--- src/rtl/dma_bus_arbiter_pkg.sv ---
// Shared widths, buffer-ring geometry and FSM encodings for the DMA bus arbiter.
// Used by both the default build and the DMA_STATS_EN build.
package dma_bus_arbiter_pkg;

   localparam int WORD_SIZE   = 16;
   localparam int BUF_SLOTS   = 4;
   localparam int MAX_PENDING = 3;
   localparam int STAT_W      = 16;

   localparam int PEND_W = $clog2(MAX_PENDING + 1);
   localparam int SLOT_W = (BUF_SLOTS > 1) ? $clog2(BUF_SLOTS) : 1;

   localparam logic [WORD_SIZE-1:0] DMA_BASE   = 16'h000b;
   localparam logic [WORD_SIZE-1:0] DMA_LENGTH = 16'd12;

   localparam logic [2:0] ST_IDLE    = 3'd0;
   localparam logic [2:0] ST_START   = 3'd1;
   localparam logic [2:0] ST_WAIT_BR = 3'd2;
   localparam logic [2:0] ST_HOLD    = 3'd3;
   localparam logic [2:0] ST_GRANT   = 3'd4;
   localparam logic [2:0] ST_RELEASE = 3'd5;

   // Slot stride equals the transfer length, so buffers pack back to back.
   function automatic logic [WORD_SIZE-1:0] slot_address(input logic [SLOT_W-1:0] slot);
      return DMA_BASE + WORD_SIZE'(slot) * DMA_LENGTH;
   endfunction

   function automatic logic [SLOT_W-1:0] next_slot(input logic [SLOT_W-1:0] slot);
      return (slot == SLOT_W'(BUF_SLOTS - 1)) ? '0 : slot + SLOT_W'(1);
   endfunction

endpackage

--- src/rtl/dma_bus_arbiter_if.sv ---
// CPU/DMA handshake bundle between the arbiter (master) and its surroundings (slave).
// DMA_STATS_EN adds the xfer_count / stolen_cycles statistics outputs.
interface dma_bus_arbiter_if;
   import dma_bus_arbiter_pkg::*;

   logic                 ext_irq;
   logic                 cpu_mem_busy;
   logic                 br;
   logic                 dma_end;
   logic                 bg;
   logic                 begin_dma;
   logic [WORD_SIZE-1:0] target_address;
   logic [WORD_SIZE-1:0] length;
   logic                 cpu_bus_hold;
   logic                 dma_busy;
   logic [PEND_W-1:0]    pending_cnt;
   logic                 irq_overflow;
   logic                 dma_abort;
`ifdef DMA_STATS_EN
   logic [STAT_W-1:0]    xfer_count;
   logic [STAT_W-1:0]    stolen_cycles;

   modport master (
      input  ext_irq, cpu_mem_busy, br, dma_end,
      output bg, begin_dma, target_address, length, cpu_bus_hold, dma_busy,
             pending_cnt, irq_overflow, dma_abort, xfer_count, stolen_cycles
   );

   modport slave (
      output ext_irq, cpu_mem_busy, br, dma_end,
      input  bg, begin_dma, target_address, length, cpu_bus_hold, dma_busy,
             pending_cnt, irq_overflow, dma_abort, xfer_count, stolen_cycles
   );
`else
   modport master (
      input  ext_irq, cpu_mem_busy, br, dma_end,
      output bg, begin_dma, target_address, length, cpu_bus_hold, dma_busy,
             pending_cnt, irq_overflow, dma_abort
   );

   modport slave (
      output ext_irq, cpu_mem_busy, br, dma_end,
      input  bg, begin_dma, target_address, length, cpu_bus_hold, dma_busy,
             pending_cnt, irq_overflow, dma_abort
   );
`endif

endinterface

--- src/rtl/dma_bus_arbiter_irq_queue.sv ---
// dma_irq_queue: external interrupt edge detect, saturating pending counter and
// drop (overflow) pulse. The arbiter FSM tells it when it is idle.
module dma_irq_queue
   import dma_bus_arbiter_pkg::*;
(
   input  logic              clk,
   input  logic              reset_n,
   input  logic              ext_irq,
   input  logic              in_idle,
   output logic              irq_rise,
   output logic [PEND_W-1:0] pending_cnt,
   output logic              irq_overflow
);

   localparam logic [PEND_W-1:0] PEND_MAX = PEND_W'(MAX_PENDING);

   logic              irq_q, irq_d;
   logic [PEND_W-1:0] pending_q, pending_d;
   logic              overflow_q, overflow_d;

   always_comb begin
      irq_d      = ext_irq;
      irq_rise   = ext_irq & ~irq_q;
      pending_d  = pending_q;
      overflow_d = 1'b0;
      if (in_idle) begin
         // Leaving IDLE pops one entry; a coincident edge refills it (net zero).
         if ((pending_q != '0) && !irq_rise) begin
            pending_d = pending_q - PEND_W'(1);
         end
      end else if (irq_rise) begin
         if (pending_q == PEND_MAX) begin
            overflow_d = 1'b1;
         end else begin
            pending_d = pending_q + PEND_W'(1);
         end
      end
   end

   always_ff @(posedge clk or negedge reset_n) begin
      if (!reset_n) begin
         irq_q      <= 1'b0;
         pending_q  <= '0;
         overflow_q <= 1'b0;
      end else begin
         irq_q      <= irq_d;
         pending_q  <= pending_d;
         overflow_q <= overflow_d;
      end
   end

   assign pending_cnt  = pending_q;
   assign irq_overflow = overflow_q;

endmodule

--- src/rtl/dma_bus_arbiter.sv ---
// CPU/DMA bus arbiter: launches a DMA transfer per interrupt, grants the bus once the
// cache is quiet, and walks a ring of buffer slots. DMA_STATS_EN adds transfer statistics.
//
//   state   | meaning
//   --------+----------------------------------------------------------
//   IDLE    | no transfer; start on an irq edge or queued interrupt
//   START   | begin_dma pulse with target/length
//   WAIT_BR | waiting for the DMA engine to request the bus
//   HOLD    | datapath stalled, waiting for the cache access to drain
//   GRANT   | bus owned by DMA; latch dma_end, leave when br drops
//   RELEASE | bus returned; advance slot on success, else flag abort
module dma_bus_arbiter
   import dma_bus_arbiter_pkg::*;
(
   input  logic               clk,
   input  logic               reset_n,
   dma_bus_arbiter_if.master  bus
);

   logic [2:0]        state_q, state_d;
   logic [SLOT_W-1:0] slot_q, slot_d;
   logic              done_q, done_d;
   logic              abort_q, abort_d;

   logic              in_idle;
   logic              irq_rise;
   logic [PEND_W-1:0] pending_cnt;
   logic              irq_overflow;

   assign in_idle = (state_q == ST_IDLE);

   dma_irq_queue u_irq_queue (
      .clk          (clk),
      .reset_n      (reset_n),
      .ext_irq      (bus.ext_irq),
      .in_idle      (in_idle),
      .irq_rise     (irq_rise),
      .pending_cnt  (pending_cnt),
      .irq_overflow (irq_overflow)
   );

   always_comb begin
      state_d = state_q;
      slot_d  = slot_q;
      done_d  = done_q;
      abort_d = 1'b0;
      case (state_q)
         ST_IDLE: begin
            if (irq_rise || (pending_cnt != '0)) state_d = ST_START;
         end
         ST_START: begin
            state_d = ST_WAIT_BR;
         end
         ST_WAIT_BR: begin
            if (bus.br) state_d = ST_HOLD;
         end
         ST_HOLD: begin
            if (!bus.br) begin
               abort_d = 1'b1;
               state_d = ST_IDLE;
            end else if (!bus.cpu_mem_busy) begin
               state_d = ST_GRANT;
            end
         end
         ST_GRANT: begin
            if (bus.dma_end) done_d = 1'b1;
            if (!bus.br) state_d = ST_RELEASE;
         end
         ST_RELEASE: begin
            if (done_q) begin
               slot_d = next_slot(slot_q);
            end else begin
               abort_d = 1'b1;
            end
            done_d  = 1'b0;
            state_d = ST_IDLE;
         end
         default: begin
            state_d = ST_IDLE;
         end
      endcase
   end

   always_ff @(posedge clk or negedge reset_n) begin
      if (!reset_n) begin
         state_q <= ST_IDLE;
         slot_q  <= '0;
         done_q  <= 1'b0;
         abort_q <= 1'b0;
      end else begin
         state_q <= state_d;
         slot_q  <= slot_d;
         done_q  <= done_d;
         abort_q <= abort_d;
      end
   end

   // Bus controls decode straight from state so reset drops them without a clock.
   assign bus.bg             = (state_q == ST_GRANT);
   assign bus.cpu_bus_hold   = (state_q == ST_HOLD) || (state_q == ST_GRANT);
   assign bus.begin_dma      = (state_q == ST_START);
   assign bus.dma_busy       = !in_idle;
   assign bus.target_address = slot_address(slot_q);
   assign bus.length         = DMA_LENGTH;
   assign bus.pending_cnt    = pending_cnt;
   assign bus.irq_overflow   = irq_overflow;
   assign bus.dma_abort      = abort_q;

`ifdef DMA_STATS_EN
   logic [STAT_W-1:0] xfer_q, xfer_d;
   logic [STAT_W-1:0] stolen_q, stolen_d;

   always_comb begin
      xfer_d   = xfer_q;
      stolen_d = stolen_q;
      if ((state_q == ST_RELEASE) && done_q) xfer_d = xfer_q + STAT_W'(1);
      if (state_q == ST_GRANT) stolen_d = stolen_q + STAT_W'(1);
   end

   always_ff @(posedge clk or negedge reset_n) begin
      if (!reset_n) begin
         xfer_q   <= '0;
         stolen_q <= '0;
      end else begin
         xfer_q   <= xfer_d;
         stolen_q <= stolen_d;
      end
   end

   assign bus.xfer_count    = xfer_q;
   assign bus.stolen_cycles = stolen_q;
`endif

endmodule
--- src/flat_wrapper.sv ---
// flat-port wrapper written by rule: the top's interface ports become plain ports
module dma_bus_arbiter_flat import dma_bus_arbiter_pkg::*;
  (clk, reset_n, bus_ext_irq, bus_cpu_mem_busy, bus_br, bus_dma_end, bus_bg, bus_begin_dma, bus_target_address, bus_length, bus_cpu_bus_hold, bus_dma_busy, bus_pending_cnt, bus_irq_overflow, bus_dma_abort);
  dma_bus_arbiter_if bus_i ();
  input  logic clk;
  input  logic reset_n;
  input wire logic [$bits(bus_i.ext_irq)-1:0] bus_ext_irq;
  input wire logic [$bits(bus_i.cpu_mem_busy)-1:0] bus_cpu_mem_busy;
  input wire logic [$bits(bus_i.br)-1:0] bus_br;
  input wire logic [$bits(bus_i.dma_end)-1:0] bus_dma_end;
  output wire logic [$bits(bus_i.bg)-1:0] bus_bg;
  output wire logic [$bits(bus_i.begin_dma)-1:0] bus_begin_dma;
  output wire logic [$bits(bus_i.target_address)-1:0] bus_target_address;
  output wire logic [$bits(bus_i.length)-1:0] bus_length;
  output wire logic [$bits(bus_i.cpu_bus_hold)-1:0] bus_cpu_bus_hold;
  output wire logic [$bits(bus_i.dma_busy)-1:0] bus_dma_busy;
  output wire logic [$bits(bus_i.pending_cnt)-1:0] bus_pending_cnt;
  output wire logic [$bits(bus_i.irq_overflow)-1:0] bus_irq_overflow;
  output wire logic [$bits(bus_i.dma_abort)-1:0] bus_dma_abort;
  assign bus_i.ext_irq = bus_ext_irq;
  assign bus_i.cpu_mem_busy = bus_cpu_mem_busy;
  assign bus_i.br = bus_br;
  assign bus_i.dma_end = bus_dma_end;
  assign bus_bg = bus_i.bg;
  assign bus_begin_dma = bus_i.begin_dma;
  assign bus_target_address = bus_i.target_address;
  assign bus_length = bus_i.length;
  assign bus_cpu_bus_hold = bus_i.cpu_bus_hold;
  assign bus_dma_busy = bus_i.dma_busy;
  assign bus_pending_cnt = bus_i.pending_cnt;
  assign bus_irq_overflow = bus_i.irq_overflow;
  assign bus_dma_abort = bus_i.dma_abort;
  dma_bus_arbiter u_core (.clk(clk), .reset_n(reset_n), .bus(bus_i));
endmodule
--- config.mk ---
export PLATFORM = asap7
export DESIGN_NAME = dma_bus_arbiter_flat
export DESIGN_NICKNAME = d
export VERILOG_FILES = /design/src/rtl/dma_bus_arbiter_pkg.sv /design/src/rtl/dma_bus_arbiter_if.sv /design/src/rtl/dma_bus_arbiter_irq_queue.sv /design/src/rtl/dma_bus_arbiter.sv /design/src/flat_wrapper.sv
export SDC_FILE = /design/constraint.sdc
export NUM_CORES = 1
export LEC_CHECK = 0
export BUFFER_PORTS_ARGS = -buffer_cell BUFx2_ASAP7_75t_R
export CORE_MARGIN = 1
export CORE_UTILIZATION = 42
export CORNER = WC
export CTS_CLUSTER_DIAMETER = 8
export DETAILED_ROUTE_END_ITERATION = 10
export GPL_TIMING_DRIVEN = 1
export PLACE_DENSITY = 0.77
export SLEW_MARGIN = 0
export SYNTH_ARGS = -nofsm -noshare
export SYNTH_HDL_FRONTEND = slang
export SYNTH_HIERARCHICAL = 1
export SYNTH_MINIMUM_KEEP_SIZE = 0
export SYNTH_SLANG_ARGS = --single-unit
--- constraint.sdc ---
# times in ps, capacitances in fF
create_clock -name clk -period 302 [get_ports clk]
set_input_delay 15.1 -clock clk [delete_from_list [all_inputs] [get_ports clk]]
set_output_delay 15.1 -clock clk [all_outputs]
set_load 0.5 [all_outputs]
==> flow_summary.yaml, run 1 <==
worst_setup_path:
  crit_arrival_ps: 384
  path_class: "flip-flop to flip-flop"
  cpMaxStageDelayCell: "DFFASRHQNx1"
  cp_cell_sequence: "BUFx3, BUFx2, OR2x2, OA211x2, OR3x1"
  worstPathMaxFanout: 4
  required_ps: 361
  worst_setup_path_end_kind: "flip-flop"
  cp_slowest_stage_delay_ps: 101
  startpoint_type: "flip-flop"
yosys:
  synth_top_area_share: 0.3629
  synth_fa_ha_area_frac: 0
  seq_area_frac_synth: 0.3629
  ys_top_cells_by_area: "DFFASRHQNx1, BUFx2, AND3x1"
  netlist_area_um2: 11.49
  synth_comb_area_leader: "buffers and inverters"
  syn_avg_cell_area_um2: 0.1161
  synth_most_common_cell: "BUFx2"
  synth_flop_cell: "DFFASRHQNx1"
  ys_warn_count: 34
  synth_compound_area_frac: 0.1028
  synth-xor-area-share: 0.04315
  synth_cell_types: 28
  synth_area_leader_cell: "DFFASRHQNx1"
  synthArstFlopShare: 1.000
  synth-simple-area-share: 0.1916
  ys_seq_elements: 11
  synthTopCellsByCount: "BUFx2, INVx1, DFFASRHQNx1"
  syn_inst: 99
die:
  die-area_um2: 52.27
  pin_count: 46
  die_y_um: 7.230
  row_count: 19
  fp.dieW_um: 7.230
  initial_core_util: 0.4320
  core_um2: 26.59
drt:
  drt-pass1-iter-count: 4
  vias: 849
  wl_per_cell_um: 1.288
  totalWireLength_um: 237
  initialDrtViolationCount: 11
  postRouteAntennaNets: 0
  drc: 0
  drt-vias-per-instance: 4.614
global_routing:
  overflow: 0
  grt_pass1_vias: 883
  grt_max_degree: 12
  grt_pass1_wl_um: 379
  grt_usage: 0.05788
sta:
  whs_ps: 8.515
  fin_worst_skew_ps: 5.374
  finalCritPeriodShare: 1.077
  finalSetupTns_ps: -136.6
  slew_viol_final: 0
  fin_ws_ps: -23.28
  clock.fmax_ghz: 3.074
  hold_viol_final: 0
  setup_viol: 10
  min_period_ps: 325.3
  tightest_slew_ps: 78.67
  grt_setup_unrepaired: "true"
  slew_headroom: 0.7541
worst_hold_path:
  min_path_type: "input port to flip-flop"
layout:
  antenna_cells: 0
  drive_above_1_share: 0.4315
  synthToLayoutAreaGrowth_pct: 33.76
  design_area_um2: 15.37
  stdcell_count: 184
  nets: 153
clock_network:
  cts.sinks: 11
  cts_buffer_depth: 2
  cts-root-buf: "BUFx2"
  insertion_delay_ps: 60
  cts.clk_slew.worst_paths_ps: 36
  numCtsBuffers: 3
  cts_tree: "built"
  htree_levels: 1
power:
  p_leak_uw: 0.1555
  peakVddDrop_mv: 5.934
  p_per_area_nw_per_um2: 13090
placed_design:
  io_buffers: 17
  gp_congestion: 0.4971
  place_area_um2: 13.38
  dp.cells: 163
  hpwl_um: 174.3
status:
  failed_checks: "setup timing"
  outcome: "finished with violations"
run:
  max_cap_viol_count: 0
## routing by layer
metal,track usage,wire [um],vias up
M1,-,-,333
M7,0,0,-
M5,0.04070,21,0
M2,0.09807,68,432
M4,0.02762,32,22
M6,0,0,0
M3,0.1192,114,62
## flip-flops by register name (all words and copies together), names as in the netlist
register,count
u_core/slot_q,2
u_core/u_irq_queue/irq_overflow,1
u_core/state_q,3
u_core/u_irq_queue/pending_cnt,2
u_core/u_irq_queue/irq_q,1
u_core/done_q,1
u_core/bus.dma_abort,1
## power by group
part / leakage, uW / total [uW] / internal [uW] / switching (uW)
Sequential: 0.0242 / 54.9 / 46.8 / 8.10
Combinational: 0.128 / 124 / 69.5 / 54.6
Clock: 0.00377 / 22.1 / 10.4 / 11.7
## final timing paths
| check | from | to | slack [ps] | depth (start not counted) |
|---|---|---|---|---|
| setup / recovery | u_core/state_q[1] | u_core/state_q[0] | -23 | 5 |
| hold / removal | bus_dma_end | u_core/done_q | 9 | 3 |
| setup reg to reg | u_core/state_q[1] | u_core/state_q[0] | -23 | 5 |
| hold reg to reg | u_core/slot_q[1] | u_core/slot_q[1] | 102 | 1 |
| max in group asynchronous | reset_n | u_core/u_irq_queue/pending_cnt[1] | 250 | 4 |
| min in group asynchronous | reset_n | u_core/done_q | 21 | 4 |
## cells in the final DEF (no fill, tap or decap)
master       instances
NAND2x2              1
OR3x1                4
XNOR2x2              2
NAND2x1              2
OAI21x1              2
AND4x1               3
TIEHIx1             15
AND2x4               1
AND2x2               1
AO21x1               2
OA211x2              3
BUFx4f               1
INVx4                1
OR2x2                2
BUFx3                6
NOR2x1               2
TIELOx1             24
OA21x2               2
INVx1               12
AND3x2               1
AO32x1               1
BUFx6f               1
XNOR2x1              1
BUFx2               36
DFFASRHQNx1         11
AND5x2               1
INVx6                1
AO21x2               1
AND3x4               1
INVx2                1
AND3x1               4
## worst max-delay path: cells and delay by family, from the launching register on
| family | cells | cell delay [ps] |
|---|---|---|
| AOI/OAI and AO/OA | 1 | 57 |
| buffers and inverters | 2 | 80 |
| DFF | 1 | 101 |
| and+or+nand+nor | 2 | 84 |
## area by class of cell
| cell class | instances | area [um2] |
|---|---|---|
| timing repair buffer | 40 | 3.120 |
| sequential | 11 | 4.170 |
| fill | 154 | 11.23 |
| multi-input combinational | 37 | 4.184 |
| inverter | 15 | 0.7873 |
| tie | 39 | 1.706 |
| clock buffer | 4 | 0.2916 |
| tap | 38 | 1.108 |
## what timing repair did
item / CTS / global route
setup buffers: 11 / 0
resized for setup: 10 / 0
pin swaps: 1 / 0
endpoints found under the setup margin: 3 / 11
hold buffers: 6 / 0
endpoints found under the hold margin: 14 / 0
cloned: 0 / 0
## stage by stage
step | setup slack [ps] | util | power [uW]
after floorplan | -16.99 | - | 138.0
after CTS | -18.13 | 0.5779 | 200.1
after global routing | -29.35 | 0.5779 | 209.3
final | -23.28 | 0.5779 | 201.2
after detailed placement | 4.198 | 0.5033 | 159.1
after global placement | 8.605 | 0.5033 | 156.5
## cells by family (layout without fill, tap and decap cells)
kind of cell           after synthesis  in the layout
buffers and inverters               48             59
AND/OR/NAND/NOR                     23             23
AO/OA/AOI/OAI                       11             11
flip-flops                          11             11
other                                3             39
XOR/XNOR                             3              3
(Power assumes the default switching activity.)
==> run 2, diff against run 1 <==
--- a/config.mk
+++ b/config.mk
@@ -7,12 +7,12 @@
 export LEC_CHECK = 0
 export BUFFER_PORTS_ARGS = -buffer_cell BUFx2_ASAP7_75t_R
 export CORE_MARGIN = 1
-export CORE_UTILIZATION = 42
+export CORE_UTILIZATION = 46
 export CORNER = WC
 export CTS_CLUSTER_DIAMETER = 8
 export DETAILED_ROUTE_END_ITERATION = 10
 export GPL_TIMING_DRIVEN = 1
-export PLACE_DENSITY = 0.77
+export PLACE_DENSITY = 0.8
 export SLEW_MARGIN = 0
 export SYNTH_ARGS = -nofsm -noshare
 export SYNTH_HDL_FRONTEND = slang
==> constraint.sdc (replaced) <==
# times in ps, capacitances in fF
create_clock -name clk -period 340 [get_ports clk]
set_input_delay 17 -clock clk [delete_from_list [all_inputs] [get_ports clk]]
set_output_delay 17 -clock clk [all_outputs]
set_load 0.5 [all_outputs]
==> flow_summary.yaml, run 2 (synthesized netlist as in run 1, its figures left out) <==
status:
  outcome: "finished, final reports clean"
global_routing:
  overflow: 0
  grt_usage: 0.05311
  grt_pass1_vias: 817
  grt_pass1_wl_um: 328
  grt_max_degree: 12
placed_design:
  place_area_um2: 13.01
  io_buffers: 17
  gp_congestion: 0.5031
  hpwl_um: 161
die:
  die-area_um2: 48.96
  core_um2: 24.14
  initial_core_util: 0.4759
  fp.dieW_um: 6.997
  pin_count: 46
  row_count: 18
  die_y_um: 6.997
sta:
  slew_viol_final: 0
  clock.fmax_ghz: 3.002
  min_period_ps: 333.1
  grt_setup_unrepaired: "true"
  slew_headroom: 0.7554
  hold_viol_final: 0
  finalSetupTns_ps: 0
  finalCritPeriodShare: 0.9798
  setup_viol: 0
  tightest_slew_ps: 78.28
  fin_worst_skew_ps: 3.575
run:
  max_cap_viol_count: 0
worst_setup_path:
  worst_setup_path_end_kind: "output port"
  cpMaxStageDelayCell: "DFFASRHQNx1"
  cp_slowest_stage_delay_ps: 107
  r2r_start: "u_core/state_q[0]"
  path_buf_inv: 2
  cp.depth: 4
  startpoint_type: "flip-flop"
  r2r_slack_ps: 11
  cp_cell_sequence: "BUFx3, AND3x4, AO21x1, BUFx3"
  crit_arrival_ps: 316
  r2r_cells: 5
  cp_top_family: "flip-flops"
  critical_path.most_common_cell: "BUFx3"
  required_ps: 323
  r2r-end: "u_core/u_irq_queue/pending_cnt[0]"
  worstPathMaxFanout: 5
  path_class: "flip-flop to output port"
worst_hold_path:
  min_to: "u_core/done_q"
  holdPathStages: 3
  hold_start: "bus_dma_end"
  min_path_type: "input port to flip-flop"
drt:
  totalWireLength_um: 214
  drt-pass1-iter-count: 2
  postRouteAntennaNets: 0
  drc: 0
  m4_wirelength_um: 27
  initialDrtViolationCount: 15
  drt-vias-per-instance: 4.831
  routed-wl-m3_um: 92
  vias: 831
  wl_per_cell_um: 1.244
  wirelength_m2_um: 69
power:
  peakVddDrop_mv: 4.994
  p_per_area_nw_per_um2: 11520
  p_leak_uw: 0.1331
layout:
  final_cell_mix: "BUFx2, TIELOx1, TIEHIx1"
  drive_above_1_share: 0.3750
  largest_register_ffs: 3
  antenna_cells: 0
  synthToLayoutAreaGrowth_pct: 24.11
  top_register: "u_core/state_q"
  nets: 143
  final_common_cell: "BUFx2"
  design_area_um2: 14.26
clock_network:
  cts.sinks: 11
  htree_levels: 1
  cts-root-buf: "BUFx2"
  cts.clk_slew.worst_paths_ps: 32
  numCtsBuffers: 3
  insertion_delay_ps: 59
  cts_tree: "built"
  cts_buffer_depth: 2
[run 2: power by group]
group	switching, uW	leakage (uW)	internal (uW)
Sequential	9.64	0.0242	41.6
Combinational	41.2	0.105	52.6
Clock	9.94	0.00377	9.26
Total	60.8	0.133	103
[run 2: worst register-to-register path, stage delays in order (launching register included)]
cell	delay (ps)
DFFASRHQNx1	107
BUFx2	42
AND3x1	34
OR2x2	49
OA211x2	53
AO21x2	39
[run 2: metrics by stage]
stage	hold slack [ps]	utilization	std cells	setup slack, ps	total power (uW)
6_report	9.971	0.5906	172	6.866	164.3
5_1_grt	6.046	0.5906	172	-2.924	170.8
4_1_cts	8.807	0.5725	169	1.981	154.7
3_5_place_dp	27.15	0.5386	158	37.33	133.8
3_3_place_gp	26.60	0.5386	158	40.72	132.5
2_1_floorplan	-11.25	-	135	17.31	122.1
[run 2: how the worst max path moves through the flow]
stage	slack, ps	from	to
6_report	7	u_core/state_q[0]	bus_cpu_bus_hold
5_1_grt	-3	u_core/state_q[0]	bus_cpu_bus_hold
4_1_cts	2	u_core/state_q[2]	bus_cpu_bus_hold
3_5_place_dp	37	u_core/state_q[2]	u_core/slot_q[1]
3_3_place_gp	41	u_core/state_q[2]	u_core/slot_q[1]
2_1_floorplan	17	u_core/state_q[0]	u_core/u_irq_queue/pending_cnt[1]
[run 2: per-layer routing]
layer / global-route usage / up-vias / part of all wire
M4: 0.02612 / 27 / 0.13
M1: - / 314 / -
M6: 0 / 0 / 0
M5: 0.05426 / 0 / 0.11
M3: 0.08606 / 77 / 0.43
M7: 0 / - / 0
M2: 0.1016 / 413 / 0.32
[run 2: layout make-up]
class                   instances  area [um2]
fillers                       146       9.885
flip-flops and latches         11       4.170
multi-input cells              37       3.995
repair buffers                 30       2.304
tie cells                      39       1.706
well taps                      36       1.050
inverters                      15      0.7436
clock buffers                   4      0.2916
[run 2: timing repair]
action | in CTS | in global routing
setup buffers | 1 | 3
gates resized for setup | 1 | 6
hold buffers | 6 | 0
setup endpoints to repair | 1 | 1
pin swaps | 0 | 1
hold endpoints to repair | 14 | 0
